$ cat config.mk
export PLATFORM = asap7
export DESIGN_NAME = text_scroller
export DESIGN_NICKNAME = d
export VERILOG_FILES = /design/src/rtl/text_scroller.sv
export SDC_FILE = /design/constraint.sdc
export NUM_CORES = 1
export LEC_CHECK = 0
export ABC_CLOCK_PERIOD_IN_PS = 1935
export BUFFER_PORTS_ARGS = -buffer_cell BUFx2_ASAP7_75t_R
export CORE_MARGIN = 1.5
export CORE_UTILIZATION = 28
export CORNER = BC
export DETAILED_ROUTE_END_ITERATION = 6
export SETUP_SLACK_MARGIN = 2.0
export SYNTH_ARGS = -nofsm -noshare
export SYNTH_HDL_FRONTEND = slang
export SYNTH_SLANG_ARGS = --single-unit
export TNS_END_PERCENT = 1
$ cat constraint.sdc
# times in ps, capacitances in fF
create_clock -name clk -period 1935 [get_ports clk]
set_input_delay 387 -clock clk [delete_from_list [all_inputs] [get_ports clk]]
set_output_delay 387 -clock clk [all_outputs]
set_load 1 [all_outputs]
$ cat src/rtl/text_scroller.sv
// rtl/text_scroller.sv - scrolling character window over a writable message buffer
//
// Purpose: holds a message of up to MAX_LEN character codes and presents a
// DIGITS-wide sliding window over it, advancing one position per slide tick,
// wrapping cyclically and pausing PAUSE_TICKS ticks at the message start.
//
// Ports:
//   clk        system clock, all state changes on its rising edge
//   rst        asynchronous active-high reset
//   tick_slide one-cycle slide strobe
//   en         scroll enable
//   wr_en      buffer write strobe
//   wr_addr    buffer write index
//   wr_data    character code to write
//   msg_len    active message length (0 treated as 1, clamped to MAX_LEN)
//   win        registered window, digit 0 in the MSB slice
//   pos        current window start index
//   wrap       one-cycle pulse when pos returns to 0
//   paused     high while holding at the message start
module text_scroller #(
  parameter int DIGITS      = 4,
  parameter int MAX_LEN     = 16,
  parameter int CW          = 5,
  parameter int PAUSE_TICKS = 2
) (
  input  logic                         clk,
  input  logic                         rst,
  input  logic                         tick_slide,
  input  logic                         en,
  input  logic                         wr_en,
  input  logic [$clog2(MAX_LEN)-1:0]   wr_addr,
  input  logic [CW-1:0]                wr_data,
  input  logic [$clog2(MAX_LEN):0]     msg_len,
  output logic [DIGITS*CW-1:0]         win,
  output logic [$clog2(MAX_LEN)-1:0]   pos,
  output logic                         wrap,
  output logic                         paused
);

  localparam int AW = $clog2(MAX_LEN);
  localparam int LW = AW + 1;
  localparam int PW = $clog2(PAUSE_TICKS + 2);

  localparam logic [1:0] S_IDLE   = 2'd0;
  localparam logic [1:0] S_SCROLL = 2'd1;
  localparam logic [1:0] S_PAUSE  = 2'd2;

  logic [1:0]           state;
  logic [PW-1:0]        pause_cnt;
  logic [CW-1:0]        mem [0:MAX_LEN-1];
  logic [LW-1:0]        eff_len;
  logic [LW-1:0]        pos_inc;
  logic [DIGITS*CW-1:0] win_next;
  logic [LW-1:0]        r;
  logic [LW-1:0]        nxt;
  logic [AW-1:0]        idx;

  assign paused  = (state == S_PAUSE);
  assign pos_inc = {1'b0, pos} + LW'(1);

  always_comb begin
    if (msg_len == '0)
      eff_len = LW'(1);
    else if (msg_len > LW'(MAX_LEN))
      eff_len = LW'(MAX_LEN);
    else
      eff_len = msg_len;
  end

  // pos may exceed L after the length shrinks, so reduce it with repeated
  // conditional subtraction; later digits just step and wrap at L.
  always_comb begin
    r = {1'b0, pos};
    for (int i = 0; i < MAX_LEN; i++)
      if (r >= eff_len) r = r - eff_len;
    idx      = r[AW-1:0];
    nxt      = '0;
    win_next = '0;
    for (int k = 0; k < DIGITS; k++) begin
      win_next[(DIGITS-1-k)*CW +: CW] = mem[idx];
      nxt = {1'b0, idx} + LW'(1);
      idx = (nxt < eff_len) ? nxt[AW-1:0] : '0;
    end
  end

  always_ff @(posedge clk or posedge rst) begin
    if (rst) begin
      for (int i = 0; i < MAX_LEN; i++) mem[i] <= '1;
      win <= '1;
    end else begin
      if (wr_en && ({1'b0, wr_addr} < LW'(MAX_LEN)))
        mem[wr_addr] <= wr_data;
      win <= win_next;
    end
  end

  always_ff @(posedge clk or posedge rst) begin
    if (rst) begin
      state     <= S_IDLE;
      pos       <= '0;
      pause_cnt <= '0;
      wrap      <= 1'b0;
    end else begin
      wrap <= 1'b0;
      if (!en) begin
        state     <= S_IDLE;
        pause_cnt <= '0;
      end else begin
        case (state)
          S_IDLE: state <= S_SCROLL;
          S_SCROLL: begin
            if (tick_slide) begin
              // pos_inc >= L also covers pos stranded beyond a shrunk length
              if (pos_inc < eff_len) begin
                pos <= pos_inc[AW-1:0];
              end else begin
                pos       <= '0;
                wrap      <= 1'b1;
                pause_cnt <= PW'(PAUSE_TICKS);
                state     <= (PAUSE_TICKS != 0) ? S_PAUSE : S_SCROLL;
              end
            end
          end
          S_PAUSE: begin
            if (tick_slide) begin
              if (pause_cnt <= PW'(1)) begin
                pause_cnt <= '0;
                state     <= S_SCROLL;
              end else begin
                pause_cnt <= pause_cnt - PW'(1);
              end
            end
          end
          default: state <= S_IDLE;
        endcase
      end
    end
  end

endmodule

==> impl_metrics.ini, run 1 <==
[clock_tree]
numCtsBuffers = 9
holdBufCountCts = 0
clkTransAtPathRegs_ps = 16
cts_root_buffer = BUFx8
cts_buffer_depth = 2
cts_sinks = 109
insertion_delay_ps = 47
cts_tree = done
cts_resized = 0
post-cts-setup-buffers = 0
h-tree-depth = 3

[detailed_routing]
postRouteAntennaNets = 0
via_count = 13150
routed_via_density = 8.432
drc = 0
drtPass1Iterations = 4
wl_microns = 4461
dr.first_iter.drc_count = 434
wire_per_inst_microns = 2.861

[setup_path]
path_max_fanout = 27
reg2regPathDepth = 57
worstSetupEndpointType = flip-flop
worstPathRequired_ps = 1972
cpMaxStageDelayCell = NAND2x1
cp-start-kind = input pin
critPathMostFrequentCell = AND2x2
crit_arrival_ps = 1914
crit_path_start = msg_len[4]
crit_end = win[2]
critical_path_class = in2reg
reg2reg_from = pos[2]
r2r_end = win[2]
r2r_slack_ps = 347
max_stage_delay_ps = 49

[floorplan]
die_area_sq_um = 720.5
rows = 87
core-area_sq_um = 559.4
start_util_pct = 28.45
die_h_microns = 26.84
die_w_microns = 26.84
num_io_pins = 45

[finish]
final-seq-area_sq_um = 41.32
layout_commonest_cell = AO21x1
final_layout_size_suffix_gt1_share_pct = 37.69
area_growth_pct = 5.798
n_antenna_cell = 0
final_cell_mix = 157 x AO21x1, 135 x OA21x2, 121 x AND2x2, 121 x NAND2x1
fin_area_sq_um = 168.4
multi_input_area_sq_um = 105.3
fin_nets = 1406
fillers = 2544

[outcome]
status = completed

[grt]
grt_use_total_pct = 7.221
grt_pass1_wl_microns = 6615
grt_max_degree = 88
grt_pass1_vias = 11150
grt_overflow = 0

[sta]
tns_ps = 0
finalSetupViolations = 0
fin_crit_sh_pct = 96.98
fmax_ghz = 0.5329
hold_violations = 0
worst_pin_slew_ps = 205.7
rsz0062_at_grt = false
skew_ps = 4.658
slew_headroom_pct = 35.72
fin_crit_ps = 1877
finalMaxSlewViolations = 0

[yosys]
netlist_area_sq_um = 159.2
synth_cell_types = 51
avgSynthCellArea_sq_um = 0.1220
synth_seq_cells = 109
synth_seq_area_share_pct = 25.96
synth_flop_cell = DFFASRHQNx1
yosys_warnings = 1
async_flop_share_pct = 100.0
syn_inst = 1305

[place]
placement.cell_area_sq_um = 165.7
place.gp.congestion = 0.6044
port_buffers = 44
hpwl_microns = 3314

[job]
drv_cap = 0

[hold_path]
worstHoldPathType = reg2reg
[worst min path at each step]
stage          cells past startpoint          from  slack, ps           end
6_report                           2  pause_cnt[0]         52  pause_cnt[0]
5_1_grt                            1       mem[60]         55       mem[60]
4_1_cts                            2  pause_cnt[0]         52  pause_cnt[0]
3_5_place_dp                       2  pause_cnt[0]         52  pause_cnt[0]
3_3_place_gp                       2  pause_cnt[0]         50  pause_cnt[0]
2_1_floorplan                      1       mem[60]         44       mem[60]
[kinds of logic (layout without fill, tap and decap cells)]
kind of cell               after synthesis  in the layout  share of synthesized area (%)
and+or+nand+nor                        411            411                          23.50
buffers and inverters                  206            178                          7.887
other                                    1            109                        0.02748
AOI/OAI and AO/OA                      543            543                          38.91
xor gates and xnor gates                26             26                          2.647
DFF                                    109            109                          25.96
adders and majority gates                9              9                          1.063
[worst max-delay path, delay by kind of cell]
| family | cells | cell delay (ps) |
|---|---|---|
| and+or+nand+nor | 20 | 511 |
| adders and majority gates | 5 | 180 |
| buffers and inverters | 8 | 224 |
| xor gates and xnor gates | 2 | 53 |
| AOI/OAI and AO/OA | 23 | 533 |
[sequential cells by signal, indices dropped and copies added (netlist names)]
name       flops
wrap           1
win           20
pos            4
pause_cnt      2
state          2
mem           80
[area by class of cell]
type | instances | area share, %
Clock buffer | 10 | 1.039
Clock inverter | 6 | 0.4502
Sequential cell | 109 | 24.54
Tie cell | 109 | 2.831
Timing Repair Buffer | 57 | 2.840
Inverter | 105 | 2.779
Tap cell | 174 | 3.013
Multi-Input combinational cell | 989 | 62.51
[Yosys cell counts, types with 4 or more instances]
cell | n | share of area, %
AO31x2 | 5 | 0.73
OR2x2 | 31 | 1.7
AO33x2 | 5 | 0.46
AOI221x1 | 8 | 1.0
FAx1 | 7 | 0.90
OR5x1 | 6 | 0.44
AOI211x1 | 5 | 0.55
OA22x2 | 33 | 3.0
OR3x1 | 35 | 1.9
XNOR2x2 | 21 | 2.1
DFFASRHQNx1 | 109 | 26
OR4x1 | 15 | 0.96
OA21x2 | 135 | 8.7
OA31x2 | 4 | 0.55
AO21x1 | 158 | 8.7
INVx2 | 4 | 0.15
OA211x2 | 72 | 5.3
NOR2x1 | 26 | 1.4
AND4x1 | 12 | 0.77
AND2x2 | 121 | 6.7
BUFx6f | 6 | 0.55
OAI21x1 | 32 | 2.3
AO221x1 | 44 | 4.0
BUFx2 | 90 | 4.1
NOR3x1 | 7 | 0.71
OAI22x1 | 11 | 1.0
BUFx3 | 4 | 0.22
AND3x1 | 30 | 1.6
INVx1 | 101 | 2.8
AO22x1 | 4 | 0.33
NAND2x1 | 121 | 6.7
AOI21x1 | 16 | 1.2
[routing by layer]
| layer | global-route usage (%) | vias up | wire, microns | part of all wire (%) |
|---|---|---|---|---|
| M6 | 0 | 0 | 0 | 0 |
| M3 | 14.24 | 904 | 2154 | 48 |
| M1 | - | 4699 | - | - |
| M2 | 17.63 | 7470 | 1772 | 40 |
| M7 | 0 | - | 0 | 0 |
| M5 | 1.263 | 0 | 80 | 1.8 |
| M4 | 1.874 | 72 | 453 | 10 |
[stage by stage]
| step | setup slack, ps | util [%] | hold WS, ps | instances |
|---|---|---|---|---|
| 6_report | 58.37 | 30.10 | 52.14 | 1559 |
| 5_1_grt | 15.11 | 30.10 | 54.95 | 1559 |
| 4_1_cts | 78.55 | 30.06 | 52.35 | 1558 |
| 3_5_place_dp | 31.33 | 29.61 | 52.00 | 1542 |
| 3_3_place_gp | 56.85 | 29.57 | 50.44 | 1541 |
| 2_1_floorplan | 215.4 | - | 44.45 | 1413 |
Power of run 1 is left out: the tool's default activity adds up to more than one toggle a clock period on the data nets, which glitch-free logic cannot reach.
==> run 2, diff against run 1 <==
CELL_PAD_IN_SITES_DETAIL_PLACEMENT = 0   (was default)
CELL_PAD_IN_SITES_GLOBAL_PLACEMENT = 2   (was default)
PLACE_DENSITY_LB_ADDON = 0.1   (was default)
==> run 2 against run 1 <==
Fmax is 2.8% higher; critical path depth decreased by 1; die area is the same; utilization is 0.17 points higher; register-to-register slack better by 43 ps; clock skew decreased by 0.93 ps; wire length increased by 24%; first-iteration DRC count down 33%; count of clock-buffer cells in the layout fell by 1; critical endpoint is now win[4]; largest cell class unchanged; highest routed layer unchanged.
==> impl_metrics.ini, run 2 (synthesis results as in run 1) <==
[sta]
setup_ws_ps = 109.5
fmax_ghz = 0.5478
fin_crit_sh_pct = 94.34
tns_ps = 0
slew_headroom_pct = 27.91
fin_crit_ps = 1825
rsz0062_at_grt = false
skew_ps = 3.726
finalSetupViolations = 0
worst_pin_slew_ps = 230.7
finalMaxSlewViolations = 0
hold_violations = 0

[floorplan]
die_h_microns = 26.84
die_area_sq_um = 720.5
rows = 87
core-area_sq_um = 559.4
num_io_pins = 45
start_util_pct = 28.45
die_w_microns = 26.84

[hold_path]
worstHoldPathType = reg2reg

[grt]
grt_use_total_pct = 8.969
grt_max_degree = 88
grt_pass1_wl_microns = 7798
grt_overflow = 0
grt_pass1_vias = 11260

[setup_path]
cpMaxStageDelayCell = NAND2x1
critPathMostFrequentCell = AND2x2
crit_arrival_ps = 1866
max_stage_delay_ps = 64
path_max_fanout = 32
crit_family = simple AND/OR/NAND/NOR gates
worst-path-buf-inv = 7
worstSetupEndpointType = flip-flop
cp-start-kind = input pin
critical_path_class = in2reg
worstPathRequired_ps = 1975

[detailed_routing]
wire_per_inst_microns = 3.536
wl_microns = 5523
via_count = 13310
postRouteAntennaNets = 0
routed_via_density = 8.518
dr.first_iter.drc_count = 291
drc = 0
drtPass1Iterations = 4

[finish]
n_antenna_cell = 0
final_cell_mix = 157 x AO21x1, 135 x OA21x2, 121 x AND2x2, 121 x NAND2x1
fin_nets = 1409
final_layout_size_suffix_gt1_share_pct = 37.82
largest_reg_flops = 80
area_growth_pct = 6.394
layout_commonest_cell = AO21x1
reg.largest.list = mem x80, win x20, pos x4
top_register = mem
fillers = 2788

[clock_tree]
h-tree-depth = 3
holdBufCountCts = 0
cts_buffer_depth = 2
insertion_delay_ps = 48
post-cts-setup-buffers = 0
cts_root_buffer = BUFx8
clkTransAtPathRegs_ps = 17
cts_sinks = 109
cts_tree = done
cts_resized = 0
numCtsBuffers = 9

[place]
port_buffers = 44
place.gp.congestion = 0.5919
hpwl_microns = 4051
post-place-ws_ps = 76.45

[outcome]
status = completed

[job]
drv_cap = 0
run 2: layout make-up:
class / instances / area [sq um] / area share [%]
Clock buffer: 9 / 1.575 / 0.9298
Inverter: 105 / 4.680 / 2.764
Multi-Input combinational cell: 989 / 105.3 / 62.16
Tie cell: 109 / 4.768 / 2.815
Tap cell: 174 / 5.074 / 2.996
Timing Repair Buffer: 60 / 5.045 / 2.979
Clock inverter: 7 / 1.618 / 0.9557
Sequential cell: 109 / 41.32 / 24.40
run 2: routing by layer:
layer | share of wire [%] | GRT usage (%) | routed length [microns] | up-vias
M3 | 45 | 16.55 | 2485 | 639
M6 | 0 | 0 | 0 | 0
M7 | 0 | 0 | 0 | -
M2 | 48 | 23.79 | 2627 | 7909
M4 | 6.5 | 2.398 | 358 | 51
M5 | 0.94 | 0.8788 | 52 | 0
M1 | - | - | - | 4706
run 2: final timing paths:
kind	endpoint	startpoint	slack [ps]	depth (start not counted)
max reg2reg	win[4]	pos[2]	390	56
max in group asynchronous	win[16]	rst	1412	3
min reg2reg	pause_cnt[0]	pause_cnt[0]	52	2
max	win[4]	msg_len[2]	110	57
min	pause_cnt[0]	pause_cnt[0]	52	2
min in group asynchronous	state[0]	rst	376	2
run 2: through the flow:
stage	cell area [sq um]	hold slack, ps	utilization (%)	instances
after CTS	169.3	51.87	30.27	1562
after global routing	169.3	53.38	30.27	1562
after floorplan	163.9	44.45	-	1413
final	169.3	51.95	30.27	1562
after detailed placement	166.2	51.10	29.70	1546
after global placement	165.7	51.00	29.61	1544
run 2: tightest hold or removal path: cells and delay by family (launching register included):
family / cells / cell delay, ps
buffers and inverters: 1 / 8
flip-flops: 1 / 42
AO/OA/AOI/OAI: 1 / 15
Power of run 2 is left out for the same reason.
==> run 3, diff against run 2 <==
CORE_ASPECT_RATIO = 1.75   (was default)
MAX_ROUTING_LAYER = M5   (was default)
==> run 3 against run 2 <==
First-iteration DRC count is 3.8% higher; clock skew is 0.13 ps lower; utilization is 0.070 points lower; register-to-register slack worse by 16 ps.
==> impl_metrics.ini, run 3 (synthesis results as in run 1) <==
[clock_tree]
holdBufCountCts = 0
post-cts-setup-buffers = 0
cts_sinks = 109
cts_resized = 0
h-tree-depth = 3
cts_tree = done
cts_buffer_depth = 2
insertion_delay_ps = 48
cts_root_buffer = BUFx8
clkTransAtPathRegs_ps = 18
numCtsBuffers = 9

[finish]
top_register = mem
largest_reg_flops = 80
area_growth_pct = 6.870
fin_nets = 1407
final_layout_size_suffix_gt1_share_pct = 37.73
final_cell_mix = 157 x AO21x1, 135 x OA21x2, 121 x AND2x2, 121 x NAND2x1
n_antenna_cell = 0
layout_commonest_cell = AO21x1
reg.largest.list = mem x80, win x20, pos x4

[floorplan]
die_w_microns = 21.02
die_area_sq_um = 726.1
start_util_pct = 28.26
num_io_pins = 45
core-area_sq_um = 563.2
die_h_microns = 34.54
rows = 116

[detailed_routing]
routed_via_density = 7.871
wl_m3_microns = 3494
dr.first_iter.drc_count = 302
wl_microns = 5807
via_count = 12740
wl_m2_microns = 1851
drtPass1Iterations = 5
dr_wl_m4_microns = 187
drc = 0
postRouteAntennaNets = 0
wire_per_inst_microns = 3.589

[setup_path]
worstSetupEndpointType = flip-flop
cpMaxStageDelayCell = AO21x2
crit_arrival_ps = 1881
cp.depth = 56
critical_path_class = in2reg
path_max_fanout = 68
reg2regPathDepth = 55
critPathMostFrequentCell = AND2x2
worstPathRequired_ps = 1969
worst-path-buf-inv = 8
max_stage_delay_ps = 47
cp-start-kind = input pin
crit_family = compound AO/OA/AOI/OAI gates

[hold_path]
whs_path_depth = 2
worstHoldPathType = reg2reg

[sta]
rsz0062_at_grt = false
fmax_ghz = 0.5413
finalMaxSlewViolations = 0
finalSetupViolations = 0
fin_crit_ps = 1847
hold_violations = 0
worst_pin_slew_ps = 199.5
setup_ws_ps = 87.73
skew_ps = 3.601
tns_ps = 0
fin_crit_sh_pct = 95.47
slew_headroom_pct = 37.67

[grt]
grt_pass1_vias = 11340
grt_use_total_pct = 12.40
grt_pass1_wl_microns = 8055
grt_max_degree = 71
grt_overflow = 0

[place]
post-place-ws_ps = 65.90
place.gp.congestion = 0.6535
hpwl_microns = 4476
port_buffers = 44

[job]
drv_cap = 0

[outcome]
status = completed
run 3: cell count changes in the layout (fill, tap and decap cells not counted), sizes merged:
cell	delta
CKINVDC	-4
INV	+2
run 3: worst register-to-register path: cells and delay by family (launching register included):
| kind | cells | stage delay (ps) |
|---|---|---|
| compound gates | 23 | 623 |
| simple gates | 18 | 422 |
| fa+ha+maj | 5 | 187 |
| buf+inv | 6 | 142 |
| xor+xnor | 3 | 95 |
| flops | 1 | 79 |
run 3: metal layers:
metal,up-vias,share of wire [%],global-route usage (%)
M1,4704,-,-
M2,7461,32,16.82
M3,490,60,24.07
M4,81,3.2,0.9053
M5,0,4.7,3.406
M6,0,0,-
M7,-,0,-
run 3: path summary, 6_finish.rpt:
check / slack (ps) / end / startpoint
setup reg to reg: 374 / win[4] / pos[2]
max in group asynchronous: 1425 / mem[11] / rst
hold / removal: 52 / pause_cnt[0] / pause_cnt[0]
setup / recovery: 88 / win[4] / msg_len[4]
hold reg to reg: 52 / pause_cnt[0] / pause_cnt[0]
min in group asynchronous: 368 / win[11] / rst
run 3: final cells by class:
type / count / area, sq um
fill: 2816 / 393.1
multi-input combinational: 989 / 105.3
sequential: 109 / 41.32
tap: 232 / 6.765
timing repair buffer: 58 / 4.870
tie: 109 / 4.768
inverter: 105 / 4.680
clock buffer: 11 / 1.925
clock inverter: 5 / 0.5103
run 3: stage by stage:
step | std cells | hold slack (ps) | instance area (sq um) | util (%)
final | 1618 | 51.53 | 170.1 | 30.20
after global routing | 1618 | 53.58 | 170.1 | 30.20
after detailed placement | 1602 | 50.95 | 167.7 | 29.77
after global placement | 1600 | 50.81 | 167.2 | 29.68
after floorplan | 1413 | 44.45 | 163.9 | -
after CTS | 1618 | 51.24 | 170.1 | 30.20
Power of run 3 is left out for the same reason.
